## config.mk

```make
export PLATFORM = ihp-sg13g2
export DESIGN_NAME = fp_mc_ctrl
export DESIGN_NICKNAME = d
export VERILOG_FILES = /design/src/rtl/fp_mc_ctrl.sv
export SDC_FILE = /design/constraint.sdc
export NUM_CORES = 1
export LEC_CHECK = 0
export BUFFER_PORTS_ARGS = -buffer_cell sg13g2_buf_2
export CAP_MARGIN = 40
export CORE_AREA = 22 22 85 88
export DETAILED_ROUTE_END_ITERATION = 8
export DIE_AREA = 0 0 107 110
export GPL_TIMING_DRIVEN = 0
export PLACE_DENSITY = 0.72
export SLEW_MARGIN = 40
export SYNTH_ARGS = -nofsm -noshare
export SYNTH_HDL_FRONTEND = slang
export SYNTH_SLANG_ARGS = --single-unit
```

## constraint.sdc

```tcl
create_clock -name clk -period 1.4 [get_ports clk]
set_clock_uncertainty 0.05 [all_clocks]
set_input_delay 0.14 -clock clk [delete_from_list [all_inputs] [get_ports clk]]
set_output_delay 0.14 -clock clk [all_outputs]
set_load 0.005 [all_outputs]
```

## src/rtl/fp_mc_ctrl.sv

```systemverilog
`default_nettype none
// ============================================================================
// fp_mc_ctrl : FP execution-unit issue/sequencing controller (latency counter)
// Rev 1.0
// ============================================================================
module fp_mc_ctrl #(
    parameter int unsigned ADD_LAT = 2,
    parameter int unsigned MUL_LAT = 3,
    parameter int unsigned CVT_LAT = 2,
    parameter int unsigned DIV_LAT = 16
) (
    input  logic       clk,
    input  logic       rst,
    input  logic       issue_valid,
    input  logic [3:0] issue_op,
    input  logic [4:0] issue_rd,
    input  logic       issue_fp_we,
    input  logic       issue_int_we,
    input  logic       flush,
    output logic       issue_ready,
    output logic       stall,
    output logic       start,
    output logic [3:0] unit_op,
    output logic       busy,
    output logic       wb_valid,
    output logic [4:0] wb_rd,
    output logic       wb_fp_we,
    output logic       wb_int_we
);

    typedef enum logic [1:0] {
        IDLE = 2'd0,
        EXEC = 2'd1,
        DONE = 2'd2
    } state_t;

    state_t     state, state_n;
    logic [4:0] cnt, cnt_n;
    logic [4:0] lat;
    logic       accept;
    logic       lat_fp_we, lat_int_we;

    always_comb begin
        lat = 5'd1;
        case (issue_op)
            4'b0000, 4'b0001: lat = 5'(ADD_LAT);
            4'b0010:          lat = 5'(MUL_LAT);
            4'b1101, 4'b1110: lat = 5'(CVT_LAT);
            4'b1111:          lat = 5'(DIV_LAT);
            default:          lat = 5'd1;
        endcase
    end

    assign issue_ready = (state == IDLE || state == DONE) && !rst && !flush;
    assign accept      = issue_valid && issue_ready;
    assign stall       = issue_valid && !issue_ready;

    always_comb begin
        state_n = state;
        cnt_n   = cnt;
        case (state)
            IDLE: state_n = IDLE;
            EXEC: begin
                cnt_n = cnt - 5'd1;
                if (cnt == 5'd1) state_n = DONE;
            end
            DONE:    state_n = IDLE;
            default: state_n = IDLE;
        endcase
        // A DONE-cycle accept overrides the return to IDLE (back-to-back issue)
        if (accept) begin
            if (lat == 5'd1) begin
                state_n = DONE;
                cnt_n   = 5'd0;
            end else begin
                state_n = EXEC;
                cnt_n   = lat - 5'd1;
            end
        end
        if (flush) begin
            state_n = IDLE;
            cnt_n   = 5'd0;
        end
    end

    always_ff @(posedge clk) begin
        if (rst) begin
            state      <= IDLE;
            cnt        <= 5'd0;
            start      <= 1'b0;
            unit_op    <= 4'd0;
            wb_rd      <= 5'd0;
            lat_fp_we  <= 1'b0;
            lat_int_we <= 1'b0;
        end else begin
            state <= state_n;
            cnt   <= cnt_n;
            start <= accept;
            if (accept) begin
                unit_op    <= issue_op;
                wb_rd      <= issue_rd;
                lat_fp_we  <= issue_fp_we;
                lat_int_we <= issue_int_we;
            end
        end
    end

    assign busy      = (state != IDLE);
    assign wb_valid  = (state == DONE);
    assign wb_fp_we  = wb_valid && lat_fp_we;
    assign wb_int_we = wb_valid && lat_int_we;

endmodule
`default_nettype wire

```

After elaboration in Yosys (flattened, before gate mapping) --
Cells that the tools add are included.
Storage, ports and cells: flip-flop bits (word level) 19, bits in latches 0, RAM bits 0, memory bits (read-only) 0, input port bits 15, output and inout bits 16, logic and storage cells 43, memories 0
Operators by class: add/subtract/negate cells 2, multipliers 0, divide/modulo/power cells 0, magnitude comparators 0, equal/unequal tests 10, shift-type cells 0, muxes and demuxes 8, bitwise logic cells 0, reduce and logical (&&, ||, !) cells 16
Operators by type and width (count):
- two-way mux 5 bit | 3
- one-hot mux 5 bit (3 select lines) | 1
- == test 4 bit (second input constant) | 3
- == test 5 x 1 -> 1 bit (second input constant) | 2
- subtractor 5 x 1 -> 5 bit (second input constant) | 2
- two-way mux 2 bit | 4
- logical AND 1 bit | 6
- == test 4 x 1 -> 1 bit (second input constant) | 1
- == test 4 x 2 -> 1 bit (second input constant) | 1
- logical NOT 4 bit | 1
- nonzero test 2 bit | 2
- OR reduction 4 bit | 1
- logical NOT 1 bit | 3
- inequality test 3 bit (second input constant) | 1
- == test 2 x 1 -> 1 bit (second input constant) | 1
- == test 2 bit (second input constant) | 1
- logical NOT 2 bit | 1
- OR reduction 2 bit | 1
- logical OR 1 bit | 1

Longest topological paths before layout --
Gate-level depths: netlist (run 1).
depth in word-level cells 6, mapped depth 6, depth with buffers taken out 5

Worst setup path after synthesis (run 1) --
Ideal clock, no wire load.
kind register -> register, start register state[0], end register cnt[0], setup time 138 ps, arrival 740 ps, required time 1212 ps, path slack 472 ps, cell stages (with the launch flop) 5, path buffers 1, period minus slack after synthesis 928 ps, cell sequence dfrbpq_1 nor3_2 nand2_2 buf_4 a221oi_1
On the way: longest elaborated chain between the ends 6, elaborated cells on any way between the ends 9, classes of those cells 2 x eq/ne; 1 x mux; 6 x reduce/logical
Ends and longest elaborated chain:
- start: declaration | line 37 | state_t state, state_n;
- start signal: assignment | line 96 | state <= state_n;
- == test 2 bit / logical NOT 2 bit (equally long branches) | line 54 | assign issue_ready = (state == IDLE || state == DONE) && !rst && !flush;
- logical OR 1 bit (*) | line 54
- logical AND 1 bit (*) (2 in a row) | line 54
- via issue_ready | line 20 | output logic issue_ready,
- logical AND 1 bit (*) | line 55 | assign accept = issue_valid && issue_ready;
- two-way mux 5 bit / nonzero test 2 bit (equally long branches)
- end signal: assignment | line 97 | cnt <= cnt_n;
- end: declaration | line 38 | logic [4:0] cnt, cnt_n;
The timed path passes the listed nets; every way through them passes the cells marked *. A chain may end at the register's enable or synchronous reset.

Worst setup path in the final report (run 1) --
start register state[0], end register wb_rd[3]
On the way: longest elaborated chain between the ends 5, elaborated cells on any way between the ends 6, classes of those cells 1 x eq/ne; 5 x reduce/logical
Ends and longest elaborated chain:
- == test 2 bit / logical NOT 2 bit (equally long branches) | line 54
- logical OR 1 bit (*) | line 54
- logical AND 1 bit (*) (2 in a row) | line 54
- logical AND 1 bit (*) | line 55
- end signal: assignment | line 101 | wb_rd <= issue_rd;
- end: declaration | line 26 | output logic [4:0] wb_rd,
Every way passes the cells marked *; elsewhere a longest branch is shown, timed or not.

==> impl_results.md, run 1 <==
* RSZ-0062 raised after global routing: no
* CP startpoint kind: flop
* 1st-pass router iterations at 4
* Share of layout cells above drive strength 1 at 32.5%
* Post-synth top area share at 52.4%
* Post-route ant nets at 0
* Most frequent cell after synthesis: dfrbpq_1
* P_leak at 0.119 uW
* First-pass GRT wire length at 5460 microns
* Via Count at 828
* CTS Hold Bufs at 0
* Clk buf depth at 2
* Critical path class: reg -> reg
* Slowest CP cell: dfrbpq_1
* CTS Buf Count at 5
* Critical path peak fanout at 8
* Commonest cells in the netlist: dfrbpq_1 (19), nand2_1 (18), a21oi_1 (9)
* Setup violators final at 0
* Reg power frac at 72.8%
* Arrival time worst endpoint at 1.23 ns
* GRT Resource Usage Total at 4.41%
* Ranking of synthesized cells by area: dfrbpq_1 (52%), nand2_1 (7.4%), nand2_2 (4.9%)
* Num tapcells at 0
* Power, Total at 1040 uW
* Wire length per cell at 21.8 microns
* Clk sinks at 19
* Post-synth top area cell: dfrbpq_1
* Die ar. at 0.0118 sq mm
* Layout fillers at 247
* Area delta synth->final at 26.9%
* Yosys warns at 1
* Std-Cell Rows at 17
* Synth cell types at 25
* Logic pwr share at 8.7%
* GR peak layer: Metal2
* Initial Util at 44.0%
* Max-fanout violation count at 0
* Cell-internal power at 864 uW
* Switch share at 17.0%
* Final Hold Viols at 0
* Drt first-iter violations at 34
* DR vias/cell at 5.08
* Metal2 Track Usage GR at 12.9%
* Fmax at 819 MHz
* Inst Count DP at 157
* Vias in the first global route at 901
* Worst-path cell chain: nor3_2, nand2_2, inv_4, buf_8, buf_2, nand2_2, a21oi_2
* Mapped Area at 0.00178 sq mm
* Buf/Inv on CP at 3
* Largest net degree at the start of global routing at 9
* Initial antenna violation count at 0
* Synth Instances at 106
* Post-DP HPWL at 2930 microns
* Outcome: finished, final reports clean
* Non-filler cells, final at 163
* Critical Path End Type: flop
* Metal3 GRT Util at 5.54%
* Sequential-to-total area share from yosys stat at 52.4%
* ANT cells at 0
* Core area at 0.00404 sq mm
* Max-cap viol count at 0
* Pwr/cell area at 462 mW/mm^2
* Placer Congestion at 0.496
* CP max stage delay at 0.25 ns
* CTS tree: built
* Final Critical Period at 1.22 ns
* CTS Root Cell: buf_2
* Max Transition Viols Final at 0
* Final #Nets at 179
* Register bit total from synthesis at 19
* Clk Latency, worst-skew pair at 0.20 ns
* Slew margin rel. at 90.6%
* Worst Tran Pin Value at 0.235 ns
* Die width at 107 microns
* Worst Path Required at 1.41 ns
* Syn Area/Cell at 16.8 sq um
* Min-Delay Path Class: in -> reg
* Net Switching at 177 uW
* Peak VDD IR at 2.61 mV
* Total grt overflow at 0
* Htree depth at 2
* Metal4 usage at 0%
* Most used DFF post-synth: dfrbpq_1
* Total routed wirelength at 3550 microns
* DRC at 0
* CP most frequent cell: nand2_2
* I/O pin count at 31
* Final period utilization at 87.2%
* Die height at 110 microns
* Final setup TNS at 0 ns
* Clock power share at 18.5%
* Top cell family by delay on the critical path: simple AND/OR/NAND/NOR gates
* Worst-path clk slew at 0.06 ns
* R2r setup slk at 0.18 ns
* # port buffers at 30
## layout make-up
cell class,count,area (sq um),area share [%]
flip-flops and latches,19,931,41.3
repair buffers,33,296,13.1
tie cells,19,138,6.12
plain buffers,3,45.4,2.01
clock inverters,1,5.44,0.242
clock buffers,5,45.4,2.01
inverters,4,27.2,1.21
multi-input cells,79,766,34.0
## worst paths after layout
path,startpoint,endpoint,cells after the start
setup / recovery,state[0],wb_rd[3],7
hold / removal,rst,lat_int_we,2
setup reg to reg,state[0],wb_rd[3],7
hold reg to reg,wb_rd[4],wb_rd[4],2
## registers in the layout (all words and copies together), names as in the netlist
name        count
cnt             5
lat_int_we      1
wb_rd           5
lat_fp_we       1
state           2
unit_op         4
start           1
## kinds of logic (layout without fill, tap and decap cells)
family | Yosys count | count (layout) | share of synthesized area [%]
buf+inv | 7 | 46 | 4.09
simple gates | 54 | 54 | 26.8
other cells | 1 | 19 | 0.409
xor+xnor | 4 | 4 | 3.27
flops | 19 | 19 | 52.4
compound gates | 21 | 21 | 13.1
## layout by cell type, fill, tap and decap left out, types with 2 or more instances in the layout
cell	netlist	layout
nor2b_1	3	3
o21ai_1	3	3
nand2_1	18	18
nor2_1	6	6
a221oi_1	2	2
buf_1	1	3
a22oi_1	2	2
nor3_1	3	3
and2_1	3	3
nand2b_1	3	3
a21oi_1	9	9
inv_1	3	4
dfrbpq_1	19	19
nand2_2	8	8
tiehi	1	19
or2_1	4	4
xnor2_1	4	4
nor4_1	3	3
a21oi_2	5	5
buf_2	0	36
## through the flow
step                      utilization [%]  cell area, sq um  setup slack (ns)  hold WS, ns
after floorplan                         -              1910             0.472        0.143
after global placement               53.9              2180             0.373        0.234
after detailed placement             54.5              2200             0.106        0.242
after CTS                            55.7              2250            0.0699       0.0338
after global routing                 55.8              2250            0.0792       0.0310
final                                55.8              2250             0.179       0.0382
## timing repair
action                     in CTS  in global routing
setup buffers                   0                  0
gates resized for setup         0                  1
setup endpoints to repair       0                  8
## power by group through the flow
stage               logic (uW)  clock network [uW]  registers, uW
global route               101                 216            757
detailed placement        90.4                   0            770
finish                    90.3                 193            757
CTS                       91.0                 201            757
global placement          86.1                   0            769
floorplan                 48.4                   0            769
## routing by layer
| layer | up-vias | wire [microns] | part of all wire, % |
|---|---|---|---|
| Metal1 | 467 | - | - |
| Metal2 | 356 | 2350 | 66 |
| Metal3 | 5 | 1190 | 34 |
| Metal4 | 0 | 13 | 0.37 |
| Metal5 | - | 0 | 0 |
## worst register-to-register path, delay by kind of cell, from the launching register on
kind	cells	stage delay [ns]
AO/OA/AOI/OAI	1	0.06
buffers and inverters	3	0.30
flip-flops	1	0.25
AND/OR/NAND/NOR	3	0.43
No activity file was read; power rests on OpenSTA's default activity.
==> run 2: changes to the inputs <==
Settings changed: CELL_PAD_IN_SITES_DETAIL_PLACEMENT from default to 1, CELL_PAD_IN_SITES_GLOBAL_PLACEMENT from default to 1, CORE_AREA 22 22 85 88 to default, CORE_MARGIN from default to 22, CORE_UTILIZATION from default to 43, DIE_AREA 0 0 107 110 to default, PLACE_DENSITY 0.72 to default, PLACE_DENSITY_LB_ADDON from default to 0.1.
==> run 2 against run 1 <==
Against the previous run: die area shrank 0.40%; sequential power about the same; core utilization grew 2.6 points; flip-flop and latch count did not move; worst setup slack improved by 0.0047 ns; wire length up 8.1%; combinational power rose by 2%; non-clock buffer count stayed put; first-iteration DRC count grew to 3.1 times the previous value; power hardly changed; maximum frequency rose by 0.39%.
==> impl_results.md, run 2 (same netlist as run 1, synthesis figures left out) <==
* Outcome: finished, final reports clean
* RSZ-0062 raised after global routing: no
* Max-cap viol count at 0 (unchanged)
* Slew margin rel. at 89.4% (-1.3 points)
* CP startpoint kind: flop
* Pwr/cell area at 462 mW/mm^2 (about the same)
* CTS tree: built
* Die height at 108 microns (-1.6%)
* Post-route cell area at 0.00225 sq mm (unchanged)
* Arrival time worst endpoint at 1.23 ns (about the same)
* Std-Cell Rows at 16 (-1)
* Initial Util at 46.0% (+2.0 points)
* Top cell family by delay on the critical path: simple AND/OR/NAND/NOR gates
* P_leak at 0.0902 uW (-24%)
* Post-DP HPWL at 3180 microns (+8.4%)
* Placer Congestion at 0.511 (+3.0%)
* Commonest non-fill, non-tap cell in the layout: buf_2
* Worst Tran Pin Value at 0.267 ns (+0.0319 ns)
* Critical path class: reg -> reg
* Largest net degree at the start of global routing at 9 (unchanged)
* First-pass GRT wire length at 6190 microns (+13%)
* Drt first-iter violations at 105 (+210%)
* CTS Root Cell: buf_2
* Final Critical Period at 1.22 ns (-0.00473 ns)
* Final period utilization at 86.9% (-0.34 points)
* DRC at 0 (unchanged)
* Final Hold Viols at 0 (unchanged)
* Clk sinks at 19 (unchanged)
* I/O pin count at 31 (unchanged)
* Slowest CP cell: dfrbpq_1
* Clk buf depth at 2 (unchanged)
* Clk Latency, worst-skew pair at 0.19 ns (about the same)
* Commonest cells after routing, fill and taps aside: buf_2 (36), dfrbpq_1 (19), tiehi (19)
* Setup violators final at 0 (unchanged)
* 1st-pass router iterations at 3 (-1)
* Final #Nets at 179 (unchanged)
* DR vias/cell at 5.20 (+2.4%)
* Post-route ant nets at 0 (unchanged)
* Wire length per cell at 23.5 microns (+8.1%)
* Worst Path Required at 1.41 ns (about the same)
* Core area at 0.00386 sq mm (-4.4%)
* Max Transition Viols Final at 0 (unchanged)
* ANT cells at 0 (unchanged)
* Critical Path End Type: flop
* Buf/Inv on CP at 3 (unchanged)
* # port buffers at 30 (unchanged)
* Post-CTS Setup Repair Bufs at 0 (unchanged)
* Total grt overflow at 0 (unchanged)
* Htree depth at 2 (unchanged)
* Critical path peak fanout at 8 (unchanged)
* Largest registers: cnt (5), wb_rd (5), unit_op (4)
* Initial antenna violation count at 0 (unchanged)
* CTS Buf Count at 5 (unchanged)
* Min-Delay Path Class: in -> reg
* Peak VDD IR at 4.14 mV (+58%)
* Via Count at 848 (+2.4%)
* Worst-path clk slew at 0.06 ns (about the same)
* Die ar. at 0.0117 sq mm (-0.40%)
* CP most frequent cell: nand2_2
* Fmax at 822 MHz (+0.39%)
* GRT Resource Usage Total at 4.79% (+0.38 points)
* Worst-path cell chain: nor3_2, nand2_2, inv_4, buf_8, buf_2, nand2_2, a21oi_1
* Num tapcells at 0 (unchanged)
* Die width at 108 microns (+1.2%)
* Total routed wirelength at 3840 microns (+8.1%)
* Max-fanout violation count at 0 (unchanged)
* Area delta synth->final at 26.9% (unchanged)
* Placed instance area at 0.00220 sq mm (unchanged)
* Vias in the first global route at 977 (+8.4%)
* CP max stage delay at 0.24 ns (about the same)
* Final setup TNS at 0 ns (unchanged)
* Share of layout cells above drive strength 1 at 32.5% (unchanged)
[run 2: layout make-up]
type | count | area, sq um
Tie cell | 19 | 138
Inverter | 4 | 27.2
Fill cell | 282 | 1610
Clock inverter | 1 | 5.44
Sequential cell | 19 | 931
Multi-Input combinational cell | 79 | 766
Timing Repair Buffer | 33 | 296
Clock buffer | 5 | 45.4
Buffer | 3 | 45.4
[run 2: timing repair]
action	CTS	global route
gates resized for setup	0	1
hold buffers	0	0
hold endpoints to repair	0	0
endpoints found under the setup margin	0	7
[run 2: worst paths after layout]
check             start          to  slack, ns  cells past startpoint
min                 rst  lat_int_we       0.05                      2
max reg2reg    state[0]    wb_rd[0]       0.18                      7
max            state[0]    wb_rd[0]       0.18                      7
min reg2reg  lat_int_we  lat_int_we       0.26                      2
[run 2: worst reg2reg max path, delay by kind of cell, from the launching register on]
family | cells | stage delay, ns
AND/OR/NAND/NOR | 3 | 0.44
buffers and inverters | 3 | 0.29
flip-flops | 1 | 0.24
AO/OA/AOI/OAI | 1 | 0.06
[run 2: per-stage QoR]
stage	instances	utilization, %	setup slack, ns	power (uW)	hold WS (ns)
4_1_cts	163	58.3	0.0556	1050	0.0392
3_5_place_dp	157	57.0	0.0695	862	0.245
5_1_grt	163	58.4	0.0584	1080	0.0291
6_report	163	58.4	0.184	1040	0.0482
2_1_floorplan	124	-	0.472	817	0.143
3_3_place_gp	154	56.4	0.350	856	0.234
[run 2: where the power goes]
group          total, uW  internal (uW)  switching [uW]
sequential           757            750            7.00
combinational       92.0           40.2            51.7
clock                192           73.3             119
total               1040            864             177
[run 2: metal layers]
metal / vias up / wire length, microns / GRT usage (%)
Metal1: 466 / - / -
Metal5: - / 0 / 0
Metal4: 0 / 22 / 0
Metal3: 2 / 1530 / 6.68
Metal2: 380 / 2290 / 13.4
==> run 3: changes to the inputs <==
Settings changed: CELL_PAD_IN_SITES_DETAIL_PLACEMENT 1 to 0, RECOVER_POWER from default to 50.
==> run 3 against run 2 <==
Against the previous run: via count is 6.5% lower; critical endpoint unchanged; core utilization down 0.70 points; die area stayed put; register-to-register slack about the same; final area decreased by 1.2%; highest routed layer is now Metal3; clock-buffer cell count unchanged.
==> impl_results.md, run 3 (same netlist as run 1, synthesis figures left out) <==
* Fmax at 826 MHz (+0.40%)
* Total grt overflow at 0 (unchanged)
* Final setup TNS at 0 ns (unchanged)
* P_leak at 0.107 uW (+18%)
* DR vias/cell at 4.87 (-6.5%)
* Min-Delay Path Class: in -> reg
* Worst-path cell chain: nor3_2, nand2_2, inv_4, buf_8, buf_2, nand2_2, a21oi_1
* Max Transition Viols Final at 0 (unchanged)
* Critical Path End Type: flop
* Final Util at 57.7% (-0.70 points)
* Total routed wirelength at 3540 microns (-7.6%)
* Metal2 wire length at 2100 microns (-8.1%)
* Worst Tran Pin Value at 0.295 ns (+0.0287 ns)
* Num tapcells at 0 (unchanged)
* DRC at 0 (unchanged)
* Post-CTS Setup Repair Bufs at 0 (unchanged)
* Clk sinks at 19 (unchanged)
* Clk buf depth at 2 (unchanged)
* Initial antenna violation count at 0 (unchanged)
* CP most frequent cell: nand2_2
* Share of layout cells above drive strength 1 at 23.3% (-9.2 points)
* Worst-path clk slew at 0.06 ns (about the same)
* Largest registers: cnt (5), wb_rd (5), unit_op (4)
* Commonest non-fill, non-tap cell in the layout: buf_2
* 1st-pass router iterations at 2 (-1)
* CP startpoint kind: flop
* I/O pin count at 31 (unchanged)
* CTS Root Cell: buf_2
* CP max stage delay at 0.24 ns (about the same)
* Core area at 0.00386 sq mm (unchanged)
* GRT Resource Usage Total at 4.53% (-0.27 points)
* Commonest cells after routing, fill and taps aside: buf_2 (21), dfrbpq_1 (19), tiehi (19)
* Max-cap viol count at 0 (unchanged)
* Inst Count DP at 157 (unchanged)
* Peak VDD IR at 2.18 mV (-47%)
* Worst Path Required at 1.41 ns (about the same)
* Max-fanout violation count at 0 (unchanged)
* Largest net degree at the start of global routing at 9 (unchanged)
* Die height at 108 microns (unchanged)
* Slew margin rel. at 88.2% (-1.1 points)
* Std-Cell Rows at 16 (unchanged)
* Initial Util at 46.0% (unchanged)
* Final period utilization at 86.5% (-0.35 points)
* Wire length per cell at 21.7 microns (-7.6%)
* RSZ-0062 raised after global routing: no
* CTS tree: built
* ANT cells at 0 (unchanged)
* Placer Congestion at 0.511 (unchanged)
* Setup violators final at 0 (unchanged)
* Critical path class: reg -> reg
* Via Count at 793 (-6.5%)
* Clk Latency, worst-skew pair at 0.19 ns (about the same)
* Pwr/cell area at 467 mW/mm^2 (+0.98%)
* First-pass GRT wire length at 5750 microns (-7.1%)
* Htree depth at 2 (unchanged)
* Die ar. at 0.0117 sq mm (unchanged)
* Die width at 108 microns (unchanged)
* Outcome: finished, final reports clean
* Post-DP HPWL at 2880 microns (-9.3%)
* CTS Buf Count at 5 (unchanged)
* Drt first-iter violations at 49 (-53%)
* Post-route ant nets at 0 (unchanged)
* Final Critical Period at 1.21 ns (-0.00485 ns)
* # port buffers at 30 (unchanged)
* Final #Nets at 179 (unchanged)
* Critical path peak fanout at 8 (unchanged)
* Area delta synth->final at 25.3%
* Final Hold Viols at 0 (unchanged)
* Routed wl Metal4 at 0 microns (-100%)
* Arrival time worst endpoint at 1.22 ns (about the same)
* DR WL Metal3 at 1440 microns (-5.6%)
* Non-filler cells, final at 163 (unchanged)
* Vias in the first global route at 882 (-9.7%)
* Slowest CP cell: dfrbpq_1
run 3: area by class of cell:
class | count | area, sq um
Inverter | 4 | 27.2
Sequential cell | 19 | 931
Tie cell | 19 | 138
Timing Repair Buffer | 33 | 269
Multi-Input combinational cell | 79 | 766
Clock buffer | 5 | 45.4
Fill cell | 239 | 1630
Clock inverter | 1 | 5.44
Buffer | 3 | 45.4
run 3: timing repair:
| item | in CTS | in global routing |
|---|---|---|
| setup endpoints to repair | 0 | 7 |
| hold buffers | 0 | 0 |
| resized for setup | 0 | 1 |
| hold endpoints to repair | 0 | 0 |
run 3: stage by stage:
stage / setup slack [ns] / total power, uW / instance area [sq um] / hold slack [ns]
2_1_floorplan: 0.472 / 817 / 1910 / 0.143
3_3_place_gp: 0.350 / 856 / 2180 / 0.234
3_5_place_dp: 0.0894 / 860 / 2200 / 0.242
4_1_cts: 0.0719 / 1050 / 2250 / 0.0415
5_1_grt: 0.0562 / 1080 / 2230 / 0.0372
6_report: 0.189 / 1040 / 2230 / 0.0480
run 3: final timing paths:
check	startpoint	depth (start not counted)	slack, ns	to
hold reg to reg	lat_int_we	2	0.25	lat_int_we
hold / removal	rst	2	0.05	lat_int_we
setup reg to reg	state[0]	7	0.19	wb_rd[0]
setup / recovery	state[0]	7	0.19	wb_rd[0]
run 3: critical path, delay by kind of cell, from the launching register on:
kind                   cells  cell delay, ns
flip-flops                 1            0.24
AND/OR/NAND/NOR            3            0.42
AO/OA/AOI/OAI              1            0.06
buffers and inverters      3            0.30
run 3: where the power goes:
part           switching (uW)  internal [uW]
Sequential               6.47            750
Clock                     120           73.4
Combinational            50.7           37.7
run 3: routing by layer:
metal | global-route usage, % | vias up | share of wire, %
Metal5 | 0 | - | 0
Metal4 | 0 | 0 | 0
Metal3 | 6.56 | 0 | 41
Metal2 | 12.3 | 327 | 59
Metal1 | - | 466 | -
